The PDK used here is ASAP7 with modified .lib files: the timing, capacitance and power values were changed, while the .lef, .gds and wire RC files are unchanged. All results below are for the modified .lib, and differ from what the original PDK gives.

**config.mk**
```make
export PLATFORM = asap7
export DESIGN_NAME = switch_stm_demux
export DESIGN_NICKNAME = d
export VERILOG_FILES = /design/src/rtl/switch_stm_demux.sv
export SDC_FILE = /design/constraint.sdc
export NUM_CORES = 1
export LEC_CHECK = 0
export ABC_CLOCK_PERIOD_IN_PS = 1160
export BUFFER_PORTS_ARGS = -buffer_cell BUFx4_ASAP7_75t_R
export CAP_MARGIN = 20
export CORE_ASPECT_RATIO = 0.5
export CORE_UTILIZATION = 56
export CORNER = TC
export CTS_CLUSTER_DIAMETER = 20
export DETAILED_ROUTE_END_ITERATION = 7
export PLACE_DENSITY_LB_ADDON = 0.3
export RECOVER_POWER = 50
export SLEW_MARGIN = 30
export SYNTH_ARGS = -nofsm -noshare
export SYNTH_HDL_FRONTEND = slang
export SYNTH_SLANG_ARGS = --single-unit
export TC_NLDM_LIB_FILES = /design/modified/asap7sc7p5t_AO_RVT_TT_nldm_211120.lib /design/modified/asap7sc7p5t_INVBUF_RVT_TT_nldm_220122.lib /design/modified/asap7sc7p5t_OA_RVT_TT_nldm_211120.lib /design/modified/asap7sc7p5t_SIMPLE_RVT_TT_nldm_211120.lib /design/modified/asap7sc7p5t_SEQ_RVT_TT_nldm_220123.lib
```
**constraint.sdc**
```tcl
# times in ps, capacitances in fF
create_clock -name clk -period 1160 [get_ports clk]
set_input_delay 116 -clock clk [delete_from_list [all_inputs] [get_ports clk]]
set_output_delay 116 -clock clk [all_outputs]
set_load 2 [all_outputs]
```
**src/rtl/switch_stm_demux.sv**
```systemverilog
// rtl/switch_stm_demux.sv - one-input, three-output stream demux with per-port one-entry buffers
//
// Routes each accepted input word to one of three output ports by din_sel.
// Select values 3..7 are unmapped: those words are accepted and discarded,
// and drop_cnt counts them (saturating at 255).
//
// Ports:
//   clk, rst_n          clock, asynchronous active-low reset
//   din_data/sel/vld    input word, destination select, valid
//   din_rd              input accepted this cycle (combinational)
//   dout{0,1,2}_data    registered output word of each port
//   dout{0,1,2}_vld     port buffer holds a word
//   dout{0,1,2}_rd      sink of each port accepts the word
//   drop_cnt            saturating count of discarded words

module switch_stm_demux #(
    parameter int DATA_WIDTH = 8
) (
    input  logic                  clk,
    input  logic                  rst_n,
    input  logic [DATA_WIDTH-1:0] din_data,
    input  logic [2:0]            din_sel,
    input  logic                  din_vld,
    output logic                  din_rd,
    output logic [DATA_WIDTH-1:0] dout0_data,
    output logic                  dout0_vld,
    input  logic                  dout0_rd,
    output logic [DATA_WIDTH-1:0] dout1_data,
    output logic                  dout1_vld,
    input  logic                  dout1_rd,
    output logic [DATA_WIDTH-1:0] dout2_data,
    output logic                  dout2_vld,
    input  logic                  dout2_rd,
    output logic [7:0]            drop_cnt
);

    logic [2:0]            full;
    logic [2:0]            sink_rd;
    logic [2:0]            load;
    logic [2:0]            drain;
    logic                  drop;
    logic [DATA_WIDTH-1:0] data_q [3];

    assign sink_rd = {dout2_rd, dout1_rd, dout0_rd};
    assign drain   = full & sink_rd;

    // A port can take a new word when empty or when its current word leaves
    // this same cycle; the replacement then lands without a bubble.
    // din_rd depends only on the presented select, never on din_vld.
    always_comb begin
        din_rd = 1'b1;
        load   = 3'b000;
        drop   = 1'b0;
        case (din_sel)
            3'd0: begin
                din_rd  = ~full[0] | sink_rd[0];
                load[0] = din_vld & din_rd;
            end
            3'd1: begin
                din_rd  = ~full[1] | sink_rd[1];
                load[1] = din_vld & din_rd;
            end
            3'd2: begin
                din_rd  = ~full[2] | sink_rd[2];
                load[2] = din_vld & din_rd;
            end
            default: begin
                drop = din_vld;
            end
        endcase
    end

    // Load wins over drain so a simultaneous drain+load keeps the port full.
    always_ff @(posedge clk or negedge rst_n) begin
        if (!rst_n) begin
            full     <= 3'b000;
            drop_cnt <= 8'd0;
        end else begin
            full <= load | (full & ~drain);
            if (drop && (drop_cnt != 8'hFF)) begin
                drop_cnt <= drop_cnt + 8'd1;
            end
        end
    end

    // Data registers carry no reset; their contents only matter while full.
    always_ff @(posedge clk) begin
        for (int i = 0; i < 3; i++) begin
            if (load[i]) begin
                data_q[i] <= din_data;
            end
        end
    end

    assign dout0_data = data_q[0];
    assign dout1_data = data_q[1];
    assign dout2_data = data_q[2];
    assign dout0_vld  = full[0];
    assign dout1_vld  = full[1];
    assign dout2_vld  = full[2];

endmodule

```
**asap7_excerpts/config.mk**
```make
# Excerpt of asap7/config.mk
# The design's config.mk overrides what is set with ?=.
export DONT_USE_CELLS          = *x1p*_ASAP7* *xp*_ASAP7*
export DONT_USE_CELLS          += SDF* ICG*
export PLACE_DENSITY ?= 0.60
export MIN_ROUTING_LAYER       ?= M2
export MIN_CLK_ROUTING_LAYER   ?= M4
export MAX_ROUTING_LAYER       ?= M7
```
**asap7_excerpts/tech.lef**
```lef
# Excerpt of asap7/lef/asap7_tech_1x_201209.lef
LAYER M1
  TYPE ROUTING ;
  DIRECTION VERTICAL ;
  PITCH 0.036 ;
  WIDTH 0.018 ;
END M1
LAYER M2
  TYPE ROUTING ;
  DIRECTION HORIZONTAL ;
  WIDTH 0.018 ;
  PITCH 0.045 0.036 ;
END M2
LAYER M3
  TYPE ROUTING ;
  DIRECTION VERTICAL ;
  PITCH 0.036 ;
  WIDTH 0.018 ;
END M3
LAYER M4
  TYPE ROUTING ;
  DIRECTION HORIZONTAL ;
  PITCH 0.048 ;
  WIDTH 0.024 ;
END M4
LAYER M5
  TYPE ROUTING ;
  DIRECTION VERTICAL ;
  PITCH 0.048 ;
  WIDTH 0.024 ;
END M5
LAYER M6
  TYPE ROUTING ;
  DIRECTION HORIZONTAL ;
  PITCH 0.064 ;
  WIDTH 0.032 ;
END M6
LAYER M7
  TYPE ROUTING ;
  DIRECTION VERTICAL ;
  PITCH 0.064 ;
  WIDTH 0.032 ;
  TYPE ROUTING ;
  DIRECTION VERTICAL ;
END M7
# Excerpt of asap7/lef/asap7sc7p5t_28_R_1x_220121a.lef
SITE asap7sc7p5t
  CLASS CORE ;
  SIZE 0.054 BY 0.270 ;
END asap7sc7p5t
```
**asap7_excerpts/setRC.tcl**
```tcl
# Excerpt of asap7/setRC.tcl
# kohm/um and fF/um, for estimates until the routed wires are extracted.
set_layer_rc -layer M2 -resistance 4.62311E-02 -capacitance 1.84542E-01
set_layer_rc -layer M3 -resistance 3.63251E-02 -capacitance 1.53955E-01
set_layer_rc -layer M4 -resistance 2.03083E-02 -capacitance 1.89434E-01
set_layer_rc -layer M5 -resistance 1.93005E-02 -capacitance 1.71593E-01
set_layer_rc -layer M6 -resistance 1.18619E-02 -capacitance 1.76146E-01
set_layer_rc -layer M7 -resistance 1.25311E-02 -capacitance 1.47030E-01
set_wire_rc -signal -resistance 3.23151E-02 -capacitance 1.73323E-01
set_wire_rc -clock -resistance 5.13971E-02 -capacitance 1.44549E-01
```
**asap7_excerpts/modified/cells.lib**
```liberty
/* modified .lib: these are not the original PDK's values */
/* An excerpt, not the whole library; the values are the modified ones that the flow read. Cells:
   for some kinds of gate, the type with the most instances after synthesis of the first run. Some
   cells of the worst setup path after synthesis of the first run are included. Some of that path's
   arcs have their delay table, with only the index points near the path's slews and loads. Where
   several tables fit an arc's edges, the slowest sets its delay; tables that set no delay on this
   path are left out. The other tables are samples, cut to their first index points. Units and
   nominal conditions, the same in each file, are given once. Other cells, attributes and tables are
   omitted. */
/* /design/modified/asap7sc7p5t_AO_RVT_TT_nldm_211120.lib (modified) */
library (asap7sc7p5t_AO_RVT_TT_nldm_211120) {
  delay_model : table_lookup;
  capacitive_load_unit (1,ff);
  leakage_power_unit : "1pW";
  time_unit : "1ps";
  voltage_unit : "1V";
  input_threshold_pct_fall : 50;
  input_threshold_pct_rise : 50;
  nom_voltage : 0.7;
  output_threshold_pct_fall : 50;
  output_threshold_pct_rise : 50;
  slew_lower_threshold_pct_fall : 10;
  slew_lower_threshold_pct_rise : 10;
  slew_upper_threshold_pct_fall : 90;
  slew_upper_threshold_pct_rise : 90;
  lu_table_template (delay_template_7x7_x1) {
    variable_1 : input_net_transition;
    variable_2 : total_output_net_capacitance;
  }
  cell (AO21x1_ASAP7_75t_R) {
    area : 0.08748;
    leakage_power () {
      value : 145.6;
    }
    pin (Y) {
      direction : output;
      function : "(A1 * A2) + (B)";
      timing () {
        related_pin : "A1";
        timing_sense : positive_unate;
        timing_type : combinational;
        cell_rise (delay_template_7x7_x1) {
          index_1 ("5, 10, 20");
          index_2 ("0.72, 1.44");
          values ( \
            "23.5599, 28.1841", \
            "25.1254, 29.7473", \
            "28.001, 32.6278" \
          );
        }
      }
    }
    pin (A1) {
      direction : input;
      capacitance : 0.517103;
    }
    pin (A2) {
      direction : input;
      capacitance : 0.530119;
    }
    pin (B) {
      direction : input;
      capacitance : 0.530785;
    }
  }
}
/* /design/modified/asap7sc7p5t_INVBUF_RVT_TT_nldm_220122.lib (modified) */
library (asap7sc7p5t_INVBUF_RVT_TT_nldm_211120) {
  lu_table_template (delay_template_7x7_x1) {
    variable_1 : input_net_transition;
    variable_2 : total_output_net_capacitance;
  }
  power_lut_template (power_template_7x7_x1) {
    variable_1 : input_transition_time;
    variable_2 : total_output_net_capacitance;
  }
  cell (BUFx12f_ASAP7_75t_R) {
    area : 0.26244;
    leakage_power () {
      value : 1735.32;
    }
    pin (Y) {
      direction : output;
      function : "A";
      timing () {
        related_pin : "A";
        timing_sense : positive_unate;
        timing_type : combinational;
        cell_fall (delay_template_7x7_x1) {
          index_1 ("20, 40");
          index_2 ("5.76, 11.52");
          values ( \
            "41.0827, 45.5633", \
            "52.4187, 57.0473" \
          );
        }
      }
    }
    pin (A) {
      direction : input;
      capacitance : 2.13202;
    }
  }
  cell (BUFx6f_ASAP7_75t_R) {
    area : 0.1458;
    pin (Y) {
      direction : output;
      function : "A";
      timing () {
        related_pin : "A";
        timing_sense : positive_unate;
        timing_type : combinational;
        cell_fall (delay_template_7x7_x1) {
          index_1 ("20, 40");
          index_2 ("2.88, 5.76, 11.52");
          values ( \
            "40.3948, 44.6099, 51.7687", \
            "51.82, 56.2444, 63.6519" \
          );
        }
      }
    }
    pin (A) {
      direction : input;
      capacitance : 1.09461;
    }
  }
  cell (INVx1_ASAP7_75t_R) {
    area : 0.04374;
    leakage_power () {
      value : 66.5064;
    }
    pin (Y) {
      direction : output;
      function : "!A";
      timing () {
        related_pin : "A";
        timing_sense : negative_unate;
        timing_type : combinational;
        cell_rise (delay_template_7x7_x1) {
          index_1 ("5, 10, 20");
          index_2 ("0.72, 1.44, 2.88");
          values ( \
            "14.0906, 20.0762, 31.774", \
            "17.7467, 23.6964, 35.3183", \
            "23.6501, 31.1479, 43.1758" \
          );
        }
      }
      internal_power () {
        related_pin : "A";
        rise_power (power_template_7x7_x1) {
          index_1 ("5, 10");
          index_2 ("0.72, 1.44, 2.88");
          values ( \
            "0.144675, 0.148461, 0.151018", \
            "0.138322, 0.141893, 0.142987" \
          );
        }
      }
    }
    pin (A) {
      direction : input;
      capacitance : 0.60133;
    }
  }
}
/* /design/modified/asap7sc7p5t_OA_RVT_TT_nldm_211120.lib (modified) */
library (asap7sc7p5t_OA_RVT_TT_nldm_211120) {
  lu_table_template (delay_template_7x7_x1) {
    variable_1 : input_net_transition;
    variable_2 : total_output_net_capacitance;
  }
  power_lut_template (power_template_7x7_x1) {
    variable_1 : input_transition_time;
    variable_2 : total_output_net_capacitance;
  }
  cell (OA21x2_ASAP7_75t_R) {
    area : 0.10206;
    leakage_power () {
      value : 240.06;
    }
    pin (Y) {
      direction : output;
      function : "(A1 * B) + (A2 * B)";
      timing () {
        related_pin : "B";
        timing_sense : positive_unate;
        timing_type : combinational;
        when : "(A1 * !A2)";
        cell_rise (delay_template_7x7_x1) {
          index_1 ("20, 40");
          index_2 ("1.44, 2.88");
          values ( \
            "48.1939, 55.2038", \
            "55.9538, 63.0489" \
          );
        }
      }
      internal_power () {
        related_pin : "B";
        when : "(!A1 * A2)";
        rise_power (power_template_7x7_x1) {
          index_1 ("5, 10");
          index_2 ("1.44, 2.88");
          values ( \
            "0.180214, 0.188922", \
            "0.176372, 0.184818" \
          );
        }
      }
    }
    pin (A1) {
      direction : input;
      capacitance : 0.582418;
    }
    pin (A2) {
      direction : input;
      capacitance : 0.614136;
    }
    pin (B) {
      direction : input;
      capacitance : 0.601287;
    }
  }
}
/* /design/modified/asap7sc7p5t_SIMPLE_RVT_TT_nldm_211120.lib (modified) */
library (asap7sc7p5t_SIMPLE_RVT_TT_nldm_211120) {
  lu_table_template (delay_template_7x7_x1) {
    variable_1 : input_net_transition;
    variable_2 : total_output_net_capacitance;
  }
  cell (AND4x1_ASAP7_75t_R) {
    area : 0.10206;
    leakage_power () {
      value : 148.326;
    }
    pin (Y) {
      direction : output;
      function : "(A * B * C * D)";
      timing () {
        related_pin : "A";
        timing_sense : positive_unate;
        timing_type : combinational;
        cell_rise (delay_template_7x7_x1) {
          index_1 ("5, 10");
          index_2 ("0.72, 1.44");
          values ( \
            "28.5295, 32.9981", \
            "29.7523, 34.2591" \
          );
        }
      }
    }
    pin (A) {
      direction : input;
      capacitance : 0.618405;
    }
    pin (B) {
      direction : input;
      capacitance : 0.574622;
    }
    pin (C) {
      direction : input;
      capacitance : 0.571276;
    }
    pin (D) {
      direction : input;
      capacitance : 0.59049;
    }
  }
  cell (NAND2x1_ASAP7_75t_R) {
    area : 0.08748;
    leakage_power () {
      value : 101.271;
    }
    pin (Y) {
      direction : output;
      function : "(!A) + (!B)";
    }
    pin (A) {
      direction : input;
      capacitance : 0.92087;
    }
    pin (B) {
      direction : input;
      capacitance : 0.921008;
    }
  }
  cell (NAND2x2_ASAP7_75t_R) {
    area : 0.1458;
    pin (Y) {
      direction : output;
      function : "(!A) + (!B)";
      timing () {
        related_pin : "B";
        timing_sense : negative_unate;
        timing_type : combinational;
        cell_rise (delay_template_7x7_x1) {
          index_1 ("10, 20, 40");
          index_2 ("1.44, 2.88, 5.76");
          values ( \
            "17.0897, 22.1539, 31.9092", \
            "22.3283, 28.086, 37.8503", \
            "29.8556, 37.593, 49.9363" \
          );
        }
      }
    }
    pin (A) {
      direction : input;
      capacitance : 1.78751;
    }
    pin (B) {
      direction : input;
      capacitance : 1.89675;
    }
  }
  cell (NOR2x1_ASAP7_75t_R) {
    area : 0.08748;
    leakage_power () {
      value : 95.1928;
    }
    pin (Y) {
      direction : output;
      function : "(!A * !B)";
      timing () {
        related_pin : "A";
        timing_sense : negative_unate;
        timing_type : combinational;
        cell_fall (delay_template_7x7_x1) {
          index_1 ("5, 10, 20");
          index_2 ("0.72, 1.44, 2.88");
          values ( \
            "10.3365, 13.2095, 18.7848", \
            "12.2609, 15.1507, 20.7265", \
            "15.9834, 19.2194, 24.9177" \
          );
        }
      }
    }
    pin (A) {
      direction : input;
      capacitance : 1.05143;
    }
    pin (B) {
      direction : input;
      capacitance : 1.06804;
    }
  }
  cell (OR4x1_ASAP7_75t_R) {
    area : 0.10206;
    leakage_power () {
      value : 115.475;
    }
    pin (Y) {
      direction : output;
      function : "(A) + (B) + (C) + (D)";
    }
    pin (A) {
      direction : input;
      capacitance : 0.566366;
    }
    pin (B) {
      direction : input;
      capacitance : 0.524262;
    }
    pin (C) {
      direction : input;
      capacitance : 0.520388;
    }
    pin (D) {
      direction : input;
      capacitance : 0.53887;
    }
  }
  cell (OR5x1_ASAP7_75t_R) {
    area : 0.11664;
    pin (Y) {
      direction : output;
      function : "(A) + (B) + (C) + (D) + (E)";
      timing () {
        related_pin : "E";
        timing_sense : positive_unate;
        timing_type : combinational;
        cell_fall (delay_template_7x7_x1) {
          index_1 ("10, 20, 40");
          index_2 ("0.72, 1.44");
          values ( \
            "84.2195, 92.4023", \
            "87.6308, 95.823", \
            "93.4782, 101.695" \
          );
        }
      }
    }
    pin (A) {
      direction : input;
      capacitance : 0.490828;
    }
    pin (B) {
      direction : input;
      capacitance : 0.446184;
    }
    pin (C) {
      direction : input;
      capacitance : 0.444606;
    }
    pin (D) {
      direction : input;
      capacitance : 0.445204;
    }
    pin (E) {
      direction : input;
      capacitance : 0.480647;
    }
  }
  cell (TIEHIx1_ASAP7_75t_R) {
    area : 0.04374;
    leakage_power () {
      value : 1.97287;
    }
    pin (H) {
      direction : output;
      function : "1";
    }
  }
  cell (XNOR2x2_ASAP7_75t_R) {
    area : 0.16038;
    leakage_power () {
      value : 286.21;
    }
    pin (Y) {
      direction : output;
      function : "(A * B) + (!A * !B)";
      timing () {
        related_pin : "A";
        timing_sense : positive_unate;
        timing_type : combinational;
        when : "B";
        cell_rise (delay_template_7x7_x1) {
          index_1 ("5, 10");
          index_2 ("1.44, 2.88, 5.76");
          values ( \
            "31.2817, 36.561, 45.6271", \
            "32.9311, 38.2096, 47.2776" \
          );
        }
      }
    }
    pin (A) {
      direction : input;
      capacitance : 1.23527;
    }
    pin (B) {
      direction : input;
      capacitance : 1.19424;
    }
  }
}
/* /design/modified/asap7sc7p5t_SEQ_RVT_TT_nldm_220123.lib (modified) */
library (asap7sc7p5t_SEQ_RVT_TT_nldm_220123) {
  lu_table_template (delay_template_7x7) {
    variable_1 : input_net_transition;
    variable_2 : total_output_net_capacitance;
  }
  power_lut_template (passive_power_template_7x1) {
    variable_1 : input_transition_time;
  }
  cell (DFFHQNx1_ASAP7_75t_R) {
    area : 0.2916;
    leakage_power () {
      value : 470.961;
    }
    pin (QN) {
      direction : output;
      function : "IQN";
      timing () {
        related_pin : "CLK";
        timing_sense : non_unate;
        timing_type : rising_edge;
        cell_rise (delay_template_7x7) {
          index_1 ("5, 10");
          index_2 ("0.72, 1.44");
          values ( \
            "66.5776, 73.4971", \
            "69.028, 75.9554" \
          );
        }
      }
    }
    pin (CLK) {
      direction : input;
      capacitance : 0.507968;
      internal_power () {
        when : "(!D * !QN)";
        fall_power (passive_power_template_7x1) {
          index_1 ("5, 10, 20");
          values ( \
            "1.10177, 1.09518, 1.08385" \
          );
        }
      }
    }
    pin (D) {
      direction : input;
      capacitance : 0.59794;
    }
    ff (IQN,IQNN) {
      clocked_on : "CLK";
      next_state : "!D";
    }
  }
}
```
# results with the modified .lib
======== After elaboration in Yosys (flattened, before gate mapping) ========
Memories as Yosys holds them, arrays and structs flattened.
Index checks and enable logic that the tools add are counted.
cells by class
  add/sub/neg operators ................... 1
  eq/ne operators ......................... 3
  muxes and demuxes ....................... 17
  bitwise logic cells ..................... 13
  reductions and logical operators ........ 5
operators with widths
  cell                 number
  $mux 8               2
  $reduce_or 8->1      2
  $mux 1               12
  $add 8x1->8 const B  1
  $ne 8x8->1 const B   1
  $and 3x3->3          2
  $mux 2               2
  $and 1x1->1          3
  $eq 3x1->1 const B   1
  $eq 3x2->1 const B   1
  $logic_not 3->1      1
  $not 1->1            3
  $not 3->3            1
  $or 1x1->1           3
  $or 3x3->3           1
  $pmux 1 s3           1
  $reduce_or 3->1      1
  $logic_and 1x1->1    1
storage, ports and cells
  flip-flop bits (word level) ............. 11
  memory bits (writable) .................. 24
  input bits .............................. 17
  output and inout port bits .............. 36
  word-level logic and storage cells ...... 42
  memories ................................ 1
memories
  name    words  bits a word  rd ports  clocked after memory_dff  wr ports  RTL line  RTL
  data_q  3      8            3         0                         1         42        logic [DATA_WIDTH-1:0] data_q [3];

======== Depth between registers and ports, before layout ========
Gate-level depths: netlist of the first run.
  depth in word-level cells ............... 9
  depth in mapped cells ................... 6
  mapped depth without buffers ............ 4

======== Worst setup path after synthesis of the first run ========
OpenSTA, ideal clock, no wires.
  path type ............................... input to register
  start point ............................. input dout0_rd
  end point ............................... memory data_q[0][6]
  arrival ................................. 387.0 ps
  data required time ...................... 1129.9 ps
  slack ................................... 742.9 ps
  stages on the path ...................... 6
  cells stage by stage .................... NOR2x1 > OR5x1 > BUFx6f > BUFx12f > NAND2x2 > OA21x2
between the ends
  word-level cells in the longest chain between the ends .. 7
RTL lines
  what                            RTL line  RTL
  start, declared                 27        input logic dout0_rd,
  $or 1x1->1                      56        din_rd = ~full[0] | sink_rd[0];
  $and 1x1->1                     57        load[0] = din_vld & din_rd;
  $mux 1                          54        case (din_sel)
  $mux 1                          89        if (load[i]) begin
  $mux 1 (not written as such)    90        data_q[i] <= din_data;
  $mux 1 (no line) (2 in series)  -
  end, declared                   42
Every way passes these cells.

======== Final worst setup path of the first run ========
  start point ............................. register full[1]
  end point ............................... output din_rd
between the ends
  word-level cells in the longest chain between the ends .. 3
RTL lines
  what                    RTL line  RTL
  start, declared         37        logic [2:0] full;
  start signal, assigned  79        full <= load | (full & ~drain);
  $not 1->1               60        din_rd = ~full[1] | sink_rd[1];
  $or 1x1->1              60
  $pmux 1 s3              54
  end, declared           24        output logic din_rd,
Every way passes these cells.

======== Cells and area after synthesis of the first run, for the excerpt's cell types ========
cells by type
  library cell      number  area of all instances (sq um)
  INVx1             39      1.706
  DFFHQNx1          24      6.998
  OA21x2            17      1.735
  NAND2x1           15      1.312
  AO21x1            13      1.137
  NOR2x1            13      1.137
  XNOR2x2           5       0.802
  OR4x1             3       0.306
  BUFx12f           2       0.525
  BUFx6f            2       0.292
  NAND2x2           2       0.292
  OR5x1             2       0.233
  AND4x1            2       0.204
  TIEHIx1           1       0.044
  other types (11)  25      5.497
  total             165     22.220

======== Worst setup path after synthesis of the first run, arc by arc ========
OpenSTA, ideal clock, no wires.
start of the path
  path type ............................... input to register
  arrival at the input port ............... 116.0 ps
arc by arc
  library cell  pins    edges         input slew (ps)  fanout  load capacitance (fF)  cell delay (ps)
  NOR2x1        A to Y  rise to fall  0.0              1       0.48                   7.5
  OR5x1         E to Y  fall to fall  19.4             1       1.09                   91.7
  BUFx6f        A to Y  fall to fall  34.5             8       8.58                   56.6
  BUFx12f       A to Y  fall to fall  28.7             10      8.12                   47.9
  NAND2x2       B to Y  fall to rise  20.2             1       0.60                   19.0
  OA21x2        B to Y  rise to rise  30.8             1       0.60                   48.3
at the end point
  arrival ................................. 387.0 ps
  data required time ...................... 1129.9 ps
  slack ................................... 742.9 ps

# results with the modified .lib
==> results.cfg, run 1 <==
[run_status]
status = finished, final reports clean

[yosys]
ys_seq_area_frac = 0.5026
synth-adder-area-share = 0
synthXorXnorAreaFrac = 0.03609
syn_inst = 165
synth-simple-area-share = 0.1896
synth_compound_area_frac = 0.1503
synth_comb_area_leader = simple AND/OR/NAND/NOR gates
netlist_area_um2 = 22.22
ys_seq_elements = 35
ys_warn_count = 2
synth.avg_cell_area_um2 = 0.1347
yosysUniqueCellTypes = 25

[setup_path]
worstPathCellList = OR2x2 > OR2x2 > AO21x1 > AO21x1 > BUFx4
cpPeakStageDelay_ps = 103
cp_max_fo = 2
cp-start-kind = register
critPathRequiredTime_ps = 1044
ff2ff_path_depth = 5
cp_slowest_cell = DFFASRHQNx1
r2r_setup_slack_ps = 664
criticalPathCategory = reg2out
cp_data_arrival_time_ps = 426
cp-end-kind = output pin

[drt]
drc = 0
vias = 1533
dr.pass1.iters = 4
drt_iter0_drc = 35
drtAntennaViolNets = 0
wire_per_inst_um = 1.404
viasPerCell = 5.742
wirelength_um = 375

[job]
maxCapViolations = 0

[floorplanning]
initial_core_util = 0.5808
core_um2 = 38.26
die_h_um = 6.454
die_w_um = 10.91
num_rows = 16
io_pins = 53
die_area_um2 = 70.40

[timing]
min_period_ps = 542.2
rsz0062_at_grt = no
final-hold-violation-count = 0
maxSlewHeadroom = 0.4785
skew_ps = 10.07
fmax_ghz = 1.844
finalSetupTns_ps = 0
tightest_slew_ps = 166.9
hold_slack_ps = 33.38
setup_viol = 0
drv_slew = 0
timing.final.crit_share = 0.4674

[final_layout]
area_growth_pct = 30.64
final_cell_area_um2 = 29.03
ff_latch_area_um2 = 11.17
n_antenna_cell = 0
nNetsFinal = 251
multi_input_area_um2 = 8.354
drive_gt1_frac = 0.4000
mostFrequentLayoutCells = BUFx4, INVx1, DFFHQNx1
n_fill_cell = 195
mostFrequentLayoutCell = BUFx4

[pwr]
intPower_mw = 0.1436
p_per_area_mw_per_mm2 = 6417
leakage_nw = 42.63
switching_share = 0.2287
p_seq_frac = 0.560
vdd_drop_max_mv = 1.555
p_clk_frac = 0.118
switchingPower_mw = 0.04260
pwr-share-comb = 0.322

[clock_network]
cts.path.max_buffers = 2
cts_tree = done
clkLatencyLatePin_ps = 108
clk_pin_slew_ps = 70
cts_buffers = 5
cts_root_buf = BUFx2
numClockSinks = 35
h-tree-depth = 2
post_cts_resized = 0

[grt]
grt_max_degree = 18
grt_pass1_vias = 1555
grt_pass1_wl_um = 647
overflow = 0
grt_use_total = 0.07148

[worst_hold_path]
hp-class = in2async

[place]
place_area_um2 = 28.36
hpwl_um = 310.8
gp_congestion = 0.5127
port_buffers = 52
cells in the mapped netlist:
cell type	count	area, um^2
XNOR2x2	5	0.8019
AND3x1	2	0.1750
NAND2x2	2	0.2916
NOR2x1	13	1.137
OA21x2	17	1.735
OAI21x1	2	0.2333
BUFx12f	2	0.5249
INVx1	39	1.706
AND5x1	1	0.1166
OR5x1	2	0.2333
INVx2	1	0.05832
DFFASRHQNx1	11	4.170
BUFx2	1	0.07290
TIEHIx1	1	0.04374
OR3x1	2	0.1750
AO21x1	13	1.137
NAND2x1	15	1.312
AND4x1	2	0.2041
DFFHQNx1	24	6.998
OR4x1	3	0.3062
AND2x2	1	0.08748
OA211x2	1	0.1166
OR2x2	2	0.1750
BUFx6f	2	0.2916
AOI21x1	1	0.1166
what timing repair did:
action | CTS | global route
setup buffers | 0 | 0
hold buffers | 1 | 0
endpoints found under the hold margin | 11 | 0
endpoints found under the setup margin | 0 | 0
cells by family (layout without fill, tap and decap cells):
kind of cell	count (synthesis)	count (layout)
XOR/XNOR	5	5
flip-flops	35	35
buffers and inverters	45	105
AND/OR/NAND/NOR	45	45
other	1	11
AO/OA/AOI/OAI	34	34
power by group through the flow:
stage	clock [mW]	sequential (mW)	combinational, mW
after floorplan	0	0.106	0.0348
after global placement	0	0.107	0.0596
after detailed placement	0	0.107	0.0604
after CTS	0.0223	0.104	0.0606
after global routing	0.0235	0.105	0.0623
final	0.0221	0.104	0.0600
cell type report:
| class | instances | share of cell area |
|---|---|---|
| inverter | 40 | 0.06077 |
| clock buffer | 5 | 0.01256 |
| clock inverter | 3 | 0.009543 |
| timing repair buffer | 57 | 0.1959 |
| tie | 11 | 0.01657 |
| multi-input combinational | 84 | 0.2878 |
| tap | 32 | 0.03214 |
| sequential | 35 | 0.3847 |
final timing paths:
path	start	end
min in group clk	dout0_rd	full[0]
min	rst_n	drop_cnt[5]
max	full[1]	din_rd
min reg2reg	drop_cnt[5]	drop_cnt[5]
max in group asynchronous	rst_n	drop_cnt[1]
max reg2reg	full[0]	data_q[0][1]
flip-flops by register name (all words and copies together) (netlist names):
name and flops:
drop_cnt 8, data_q 24, full 3
routing by layer:
metal | share of wire | routed length, um | track usage
M5 | 0.067 | 25 | 0.03109
M7 | 0 | 0 | 0
M6 | 0 | 0 | 0
M4 | 0.077 | 29 | 0.03553
M3 | 0.48 | 179 | 0.1423
M2 | 0.38 | 141 | 0.1422
through the flow:
stage,std cells,power [mW],utilization,setup WS [ps]
2_1_floorplan,175,0.1408,-,742.9
4_1_cts,267,0.1872,0.7599,614.0
3_3_place_gp,255,0.1666,0.7344,625.7
6_report,267,0.1863,0.7588,617.8
3_5_place_dp,258,0.1676,0.7412,614.5
5_1_grt,267,0.1910,0.7588,599.8
worst max-delay path: cells and delay by family, from the launching register on:
kind            cells  cell delay, ps
flops               1             103
compound gates      2              62
buf+inv             1              53
simple gates        2             101
(Power assumes the default switching activity.)
==> inputs of run 2 (changes only) <==
- ABC_CLOCK_PERIOD_IN_PS: 1160 -> 500
- CORE_UTILIZATION: 56 -> 52
- clock period: 1160 -> 500 ps (I/O delays scaled with it)
# results with the modified .lib
==> run 2 against run 1 <==
Via count is 4.7% higher. Sequential cell count unchanged. Clock power grew to 3.9 times the previous value. Worst hold slack worse by 29 ps. Worst setup slack worse by 600 ps. Global-route usage is 0.11 points higher. Non-clock buffer count is 13 higher. First-iteration DRC count is 34% lower. Clock skew is 1.1 ps lower. Register-to-register slack lost 620 ps. Final cell count rose by 4.9%. Die area increased by 5.8%. Critical path type unchanged. Largest power group unchanged.
==> results.cfg, run 2 (synthesized netlist as in run 1, its figures left out) <==
[run_status]
status = finished, final reports clean

[timing]
setup_viol = 0
min_period_ps = 479.2
final-hold-violation-count = 0
drv_slew = 0
rsz0062_at_grt = no
tightest_slew_ps = 165.4
fmax_ghz = 2.087
finalSetupTns_ps = 0
skew_ps = 8.980
timing.final.crit_share = 0.9584
maxSlewHeadroom = 0.4832

[final_layout]
mostFrequentLayoutCells = BUFx4, INVx1, DFFHQNx1
final_cell_area_um2 = 30.46
reg_top3 = data_q (24), drop_cnt (8), full (3)
drive_gt1_frac = 0.4315
area_growth_pct = 37.07
n_antenna_cell = 0
instances_no_fill = 280
largest_reg_flops = 24
mostFrequentLayoutCell = BUFx4
nNetsFinal = 264
largest_register = data_q

[floorplanning]
core_um2 = 39.66
die_w_um = 11.24
io_pins = 53
initial_core_util = 0.5603
die_h_um = 6.622
die_area_um2 = 74.46
num_rows = 16

[grt]
grt_use_total = 0.07257
grt_pass1_vias = 1590
grt_max_degree = 18
overflow = 0
grt_pass1_wl_um = 683

[setup_path]
ff2ff_path_depth = 5
cpPeakStageDelay_ps = 103
crit_buf_inv = 1
cp_top_family = flip-flops
crit_cells = 5
startpoint = full[1]
cp_slowest_cell = DFFASRHQNx1
critPathRequiredTime_ps = 450
cp-start-kind = register
criticalPathCategory = reg2out
worstPathCellList = OR2x2 > OR2x2 > AO21x1 > AO21x1 > BUFx4
r2r_start = full[2]
reg2reg_to = data_q[0][19]
cp_data_arrival_time_ps = 429
cp-end-kind = output pin
cp_max_fo = 2
crit_end = din_rd
r2r_setup_slack_ps = 48

[clock_network]
h-tree-depth = 2
post-cts-setup-buffers = 0
cts.path.max_buffers = 2
clkLatencyLatePin_ps = 107
hold_buffers = 13
cts_buffers = 5
cts_root_buf = BUFx2
post_cts_resized = 0
cts_tree = done
clk_pin_slew_ps = 68
numClockSinks = 35

[pwr]
p_per_area_mw_per_mm2 = 15440
leakage_nw = 46.36
total_power_mw = 0.4703
vdd_drop_max_mv = 4.423

[drt]
dr.pass1.iters = 2
wirelength_um = 408
vias = 1605
drc = 0
viasPerCell = 5.732
wire_per_inst_um = 1.457
dr_wl_m4_um = 38
drtAntennaViolNets = 0
drt_iter0_drc = 23
wl_m3_um = 193
wl_m2_um = 146

[job]
maxCapViolations = 0

[place]
port_buffers = 52
hpwl_um = 311.9
dp_cells = 257
place_area_um2 = 28.27
gp_congestion = 0.5020

[worst_hold_path]
hp-class = in2reg
run 2: metal layers:
metal / part of all wire / global-route usage / up-vias
M1: - / - / 659
M2: 0.36 / 0.1362 / 831
M3: 0.47 / 0.1468 / 77
M4: 0.093 / 0.03558 / 38
M5: 0.074 / 0.03897 / 0
M6: 0 / 0 / 0
M7: 0 / 0 / -
run 2: cell type report:
class,instances,area (um^2)
clock buffer,8,1.108
fill,200,9.200
inverter,40,1.764
multi-input combinational,84,8.354
sequential,35,11.17
tap,32,0.9331
tie,11,0.4811
timing repair buffer,70,6.648
run 2: worst min path at each step:
stage	startpoint	endpoint	slack, ps	cells after the start
after floorplan	rst_n	drop_cnt[0]	20	0
after global placement	rst_n	drop_cnt[7]	68	1
after detailed placement	rst_n	drop_cnt[7]	68	1
after CTS	dout2_rd	full[2]	3	3
after global routing	din_vld	drop_cnt[7]	0.7	3
final	din_vld	drop_cnt[7]	5	3
run 2: worst min-delay path, delay by kind of cell:
family,cells,cell delay [ps]
AOI/OAI and AO/OA,1,27
and+or+nand+nor,1,23
buffers and inverters,1,48
run 2: stage by stage:
stage | setup slack (ps) | util | hold WS, ps
6_report | 20.81 | 0.7680 | 4.658
2_1_floorplan | 88.78 | - | 19.95
5_1_grt | 7.291 | 0.7680 | 0.7364
4_1_cts | 20.19 | 0.7647 | 2.965
3_3_place_gp | 75.18 | 0.7129 | 67.58
3_5_place_dp | 67.07 | 0.7129 | 67.55
run 2: power by group:
part / total [mW] / switching, mW / internal [mW] / leakage (nW)
sequential: 0.242 / 0.0215 / 0.221 / 15.1
combinational: 0.141 / 0.0457 / 0.0954 / 28.1
clock: 0.0871 / 0.0305 / 0.0566 / 3.15
==> inputs of run 3 (changes only) <==
- ABC_AREA: default -> 1
- CORE_ASPECT_RATIO: 0.5 -> 1.5
- CORE_UTILIZATION: 52 -> 55
# results with the modified .lib
==> run 3 against run 2 <==
Worst setup slack improved by 4.0 ps. Area after synthesis is 32% higher. Sequential power down 8%. Core utilization fell by 5.0 points. Clock skew up 1.6 ps. Non-clock buffer count fell by 10. Critical path depth increased by 1. Register-to-register slack better by 73 ps. Critical endpoint unchanged.
==> results.cfg, run 3 <==
[run_status]
status = finished, final reports clean

[yosys]
synth_area_leaders = DFFHQNx1, DFFASRHQNx1, AOI21x1
async_flop_share = 0.3143
ys_seq_elements = 35
ys_seq_area_frac = 0.3817
synth.avg_cell_area_um2 = 0.1267
yosys.area.top_type = DFFHQNx1
netlist_area_um2 = 29.26
synthTopCellsByCount = INVx1, AOI21x1, NOR2x1
synthXorXnorAreaFrac = 0.005481
yosysTopAreaCellShare = 0.2392
ys_warn_count = 2
synthFlopType = DFFHQNx1
syn_inst = 231
synth_comb_area_leader = simple AND/OR/NAND/NOR gates
synth_compound_area_frac = 0.1365
synth_most_common_cell = INVx1
synth-adder-area-share = 0
synth-simple-area-share = 0.3358
yosysUniqueCellTypes = 22

[floorplanning]
die_h_um = 10.93
io_pins = 53
num_rows = 32
die_area_um2 = 86.97
core_um2 = 50.86
die_w_um = 7.955
initial_core_util = 0.5754

[final_layout]
multi_input_area_um2 = 13.98
ff_latch_area_um2 = 11.17
largest_reg_flops = 24
instances_no_fill = 361
mostFrequentLayoutCell = BUFx4
n_antenna_cell = 0
final_cell_area_um2 = 36.51
reg_top3 = data_q (24), drop_cnt (8), full (3)
drive_gt1_frac = 0.3367
mostFrequentLayoutCells = BUFx4, INVx1, AOI21x1
nNetsFinal = 313
largest_register = data_q
utilization = 0.7179
area_growth_pct = 24.76
n_fill_cell = 282

[clock_network]
h-tree-depth = 2
cts_root_buf = BUFx2
clkLatencyLatePin_ps = 107
cts_buffers = 5
numClockSinks = 35
cts.path.max_buffers = 2
clk_pin_slew_ps = 69
cts_tree = done

[pwr]
vdd_drop_max_mv = 5.046
pwr-share-comb = 0.376
p_per_area_mw_per_mm2 = 11870
switchingPower_mw = 0.1133
intPower_mw = 0.3198
leakage_nw = 48.90
total_power_mw = 0.4332
p_clk_frac = 0.110
p_seq_frac = 0.514
switching_share = 0.2616

[setup_path]
cp_data_arrival_time_ps = 425
critPathRequiredTime_ps = 450
r2r_start = full[1]
criticalPathCategory = reg2out
reg2reg_to = data_q[0][8]
cp-start-kind = register
r2r_setup_slack_ps = 121
cp_max_fo = 9
cp-end-kind = output pin
ff2ff_path_depth = 6

[place]
hpwl_um = 404.4
gp_congestion = 0.5161
port_buffers = 52
place_area_um2 = 35.56
pre_cts_ws_ps = 117.2
dp_cells = 348

[drt]
vias = 1962
wirelength_um = 492
drt_iter0_drc = 12
drc = 0
wire_per_inst_um = 1.363
viasPerCell = 5.435
drtAntennaViolNets = 0
dr.pass1.iters = 2

[timing]
setup_viol = 0
drv_slew = 0
finalSetupTns_ps = 0
fmax_ghz = 2.105
rsz0062_at_grt = no
worst_slack_ps = 24.86
tightest_slew_ps = 143.5
min_period_ps = 475.1
timing.final.crit_share = 0.9503
hold_slack_ps = 13.63
skew_ps = 10.57
maxSlewHeadroom = 0.5515
final-hold-violation-count = 0

[worst_hold_path]
hold_depth = 3
hold_start = din_vld
holdPathEnd = data_q[0][23]
hp-class = in2reg

[grt]
overflow = 0
grt_pass1_vias = 1986
grt_max_degree = 41
grt_pass1_wl_um = 838
grt_use_total = 0.07559

[job]
maxCapViolations = 0
-- run 3: power by group through the flow --
stage	clock, mW	combinational (mW)	sequential, mW
floorplan	0	0.107	0.229
global placement	0	0.162	0.229
detailed placement	0	0.163	0.230
CTS	0.0481	0.164	0.223
global route	0.0508	0.171	0.224
finish	0.0475	0.163	0.223
-- run 3: cells by family after synthesis --
kind of cell | after synthesis
compound gates | 35
xor+xnor | 1
buf+inv | 66
flops | 35
other cells | 1
simple gates | 93
-- run 3: how the worst max path moves through the flow --
stage,startpoint,end,depth (start not counted)
final,full[2],din_rd,6
after global routing,full[2],din_rd,6
after CTS,full[2],din_rd,6
after detailed placement,din_sel[0],din_rd,7
after global placement,din_sel[0],din_rd,7
after floorplan,full[0],data_q[0][7],7
-- run 3: per-layer routing --
layer	routed length [um]	up-vias	GRT usage	share of wire
M7	0	-	0	0
M2	153	1016	0.1375	0.31
M3	267	85	0.1616	0.54
M6	0	0	0	0
M1	-	827	-	-
M4	45	34	0.03792	0.091
M5	26	0	0.03026	0.053
-- run 3: cell type report --
type | instances | share of cell area
multi-input cells | 129 | 0.3830
flip-flops and latches | 35 | 0.3059
repair buffers | 60 | 0.1637
inverters | 54 | 0.06709
well taps | 64 | 0.05112
tie cells | 11 | 0.01318
clock buffers | 5 | 0.009984
clock inverters | 3 | 0.005990
-- run 3: timing repair --
item / in CTS / in global routing
setup buffers: 0 / 0
endpoints found under the hold margin: 14 / 0
setup endpoints to repair: 1 / 1
pin swaps: 0 / 0
hold buffers: 5 / 0
resized for setup: 1 / 1
-- run 3: critical path: stages, from the launching register on --
cell,delay (ps)
DFFASRHQNx1,106
NOR2x1,33
INVx3,46
AND2x4,39
NOR2x1,17
NAND2x1,22
BUFx4,55
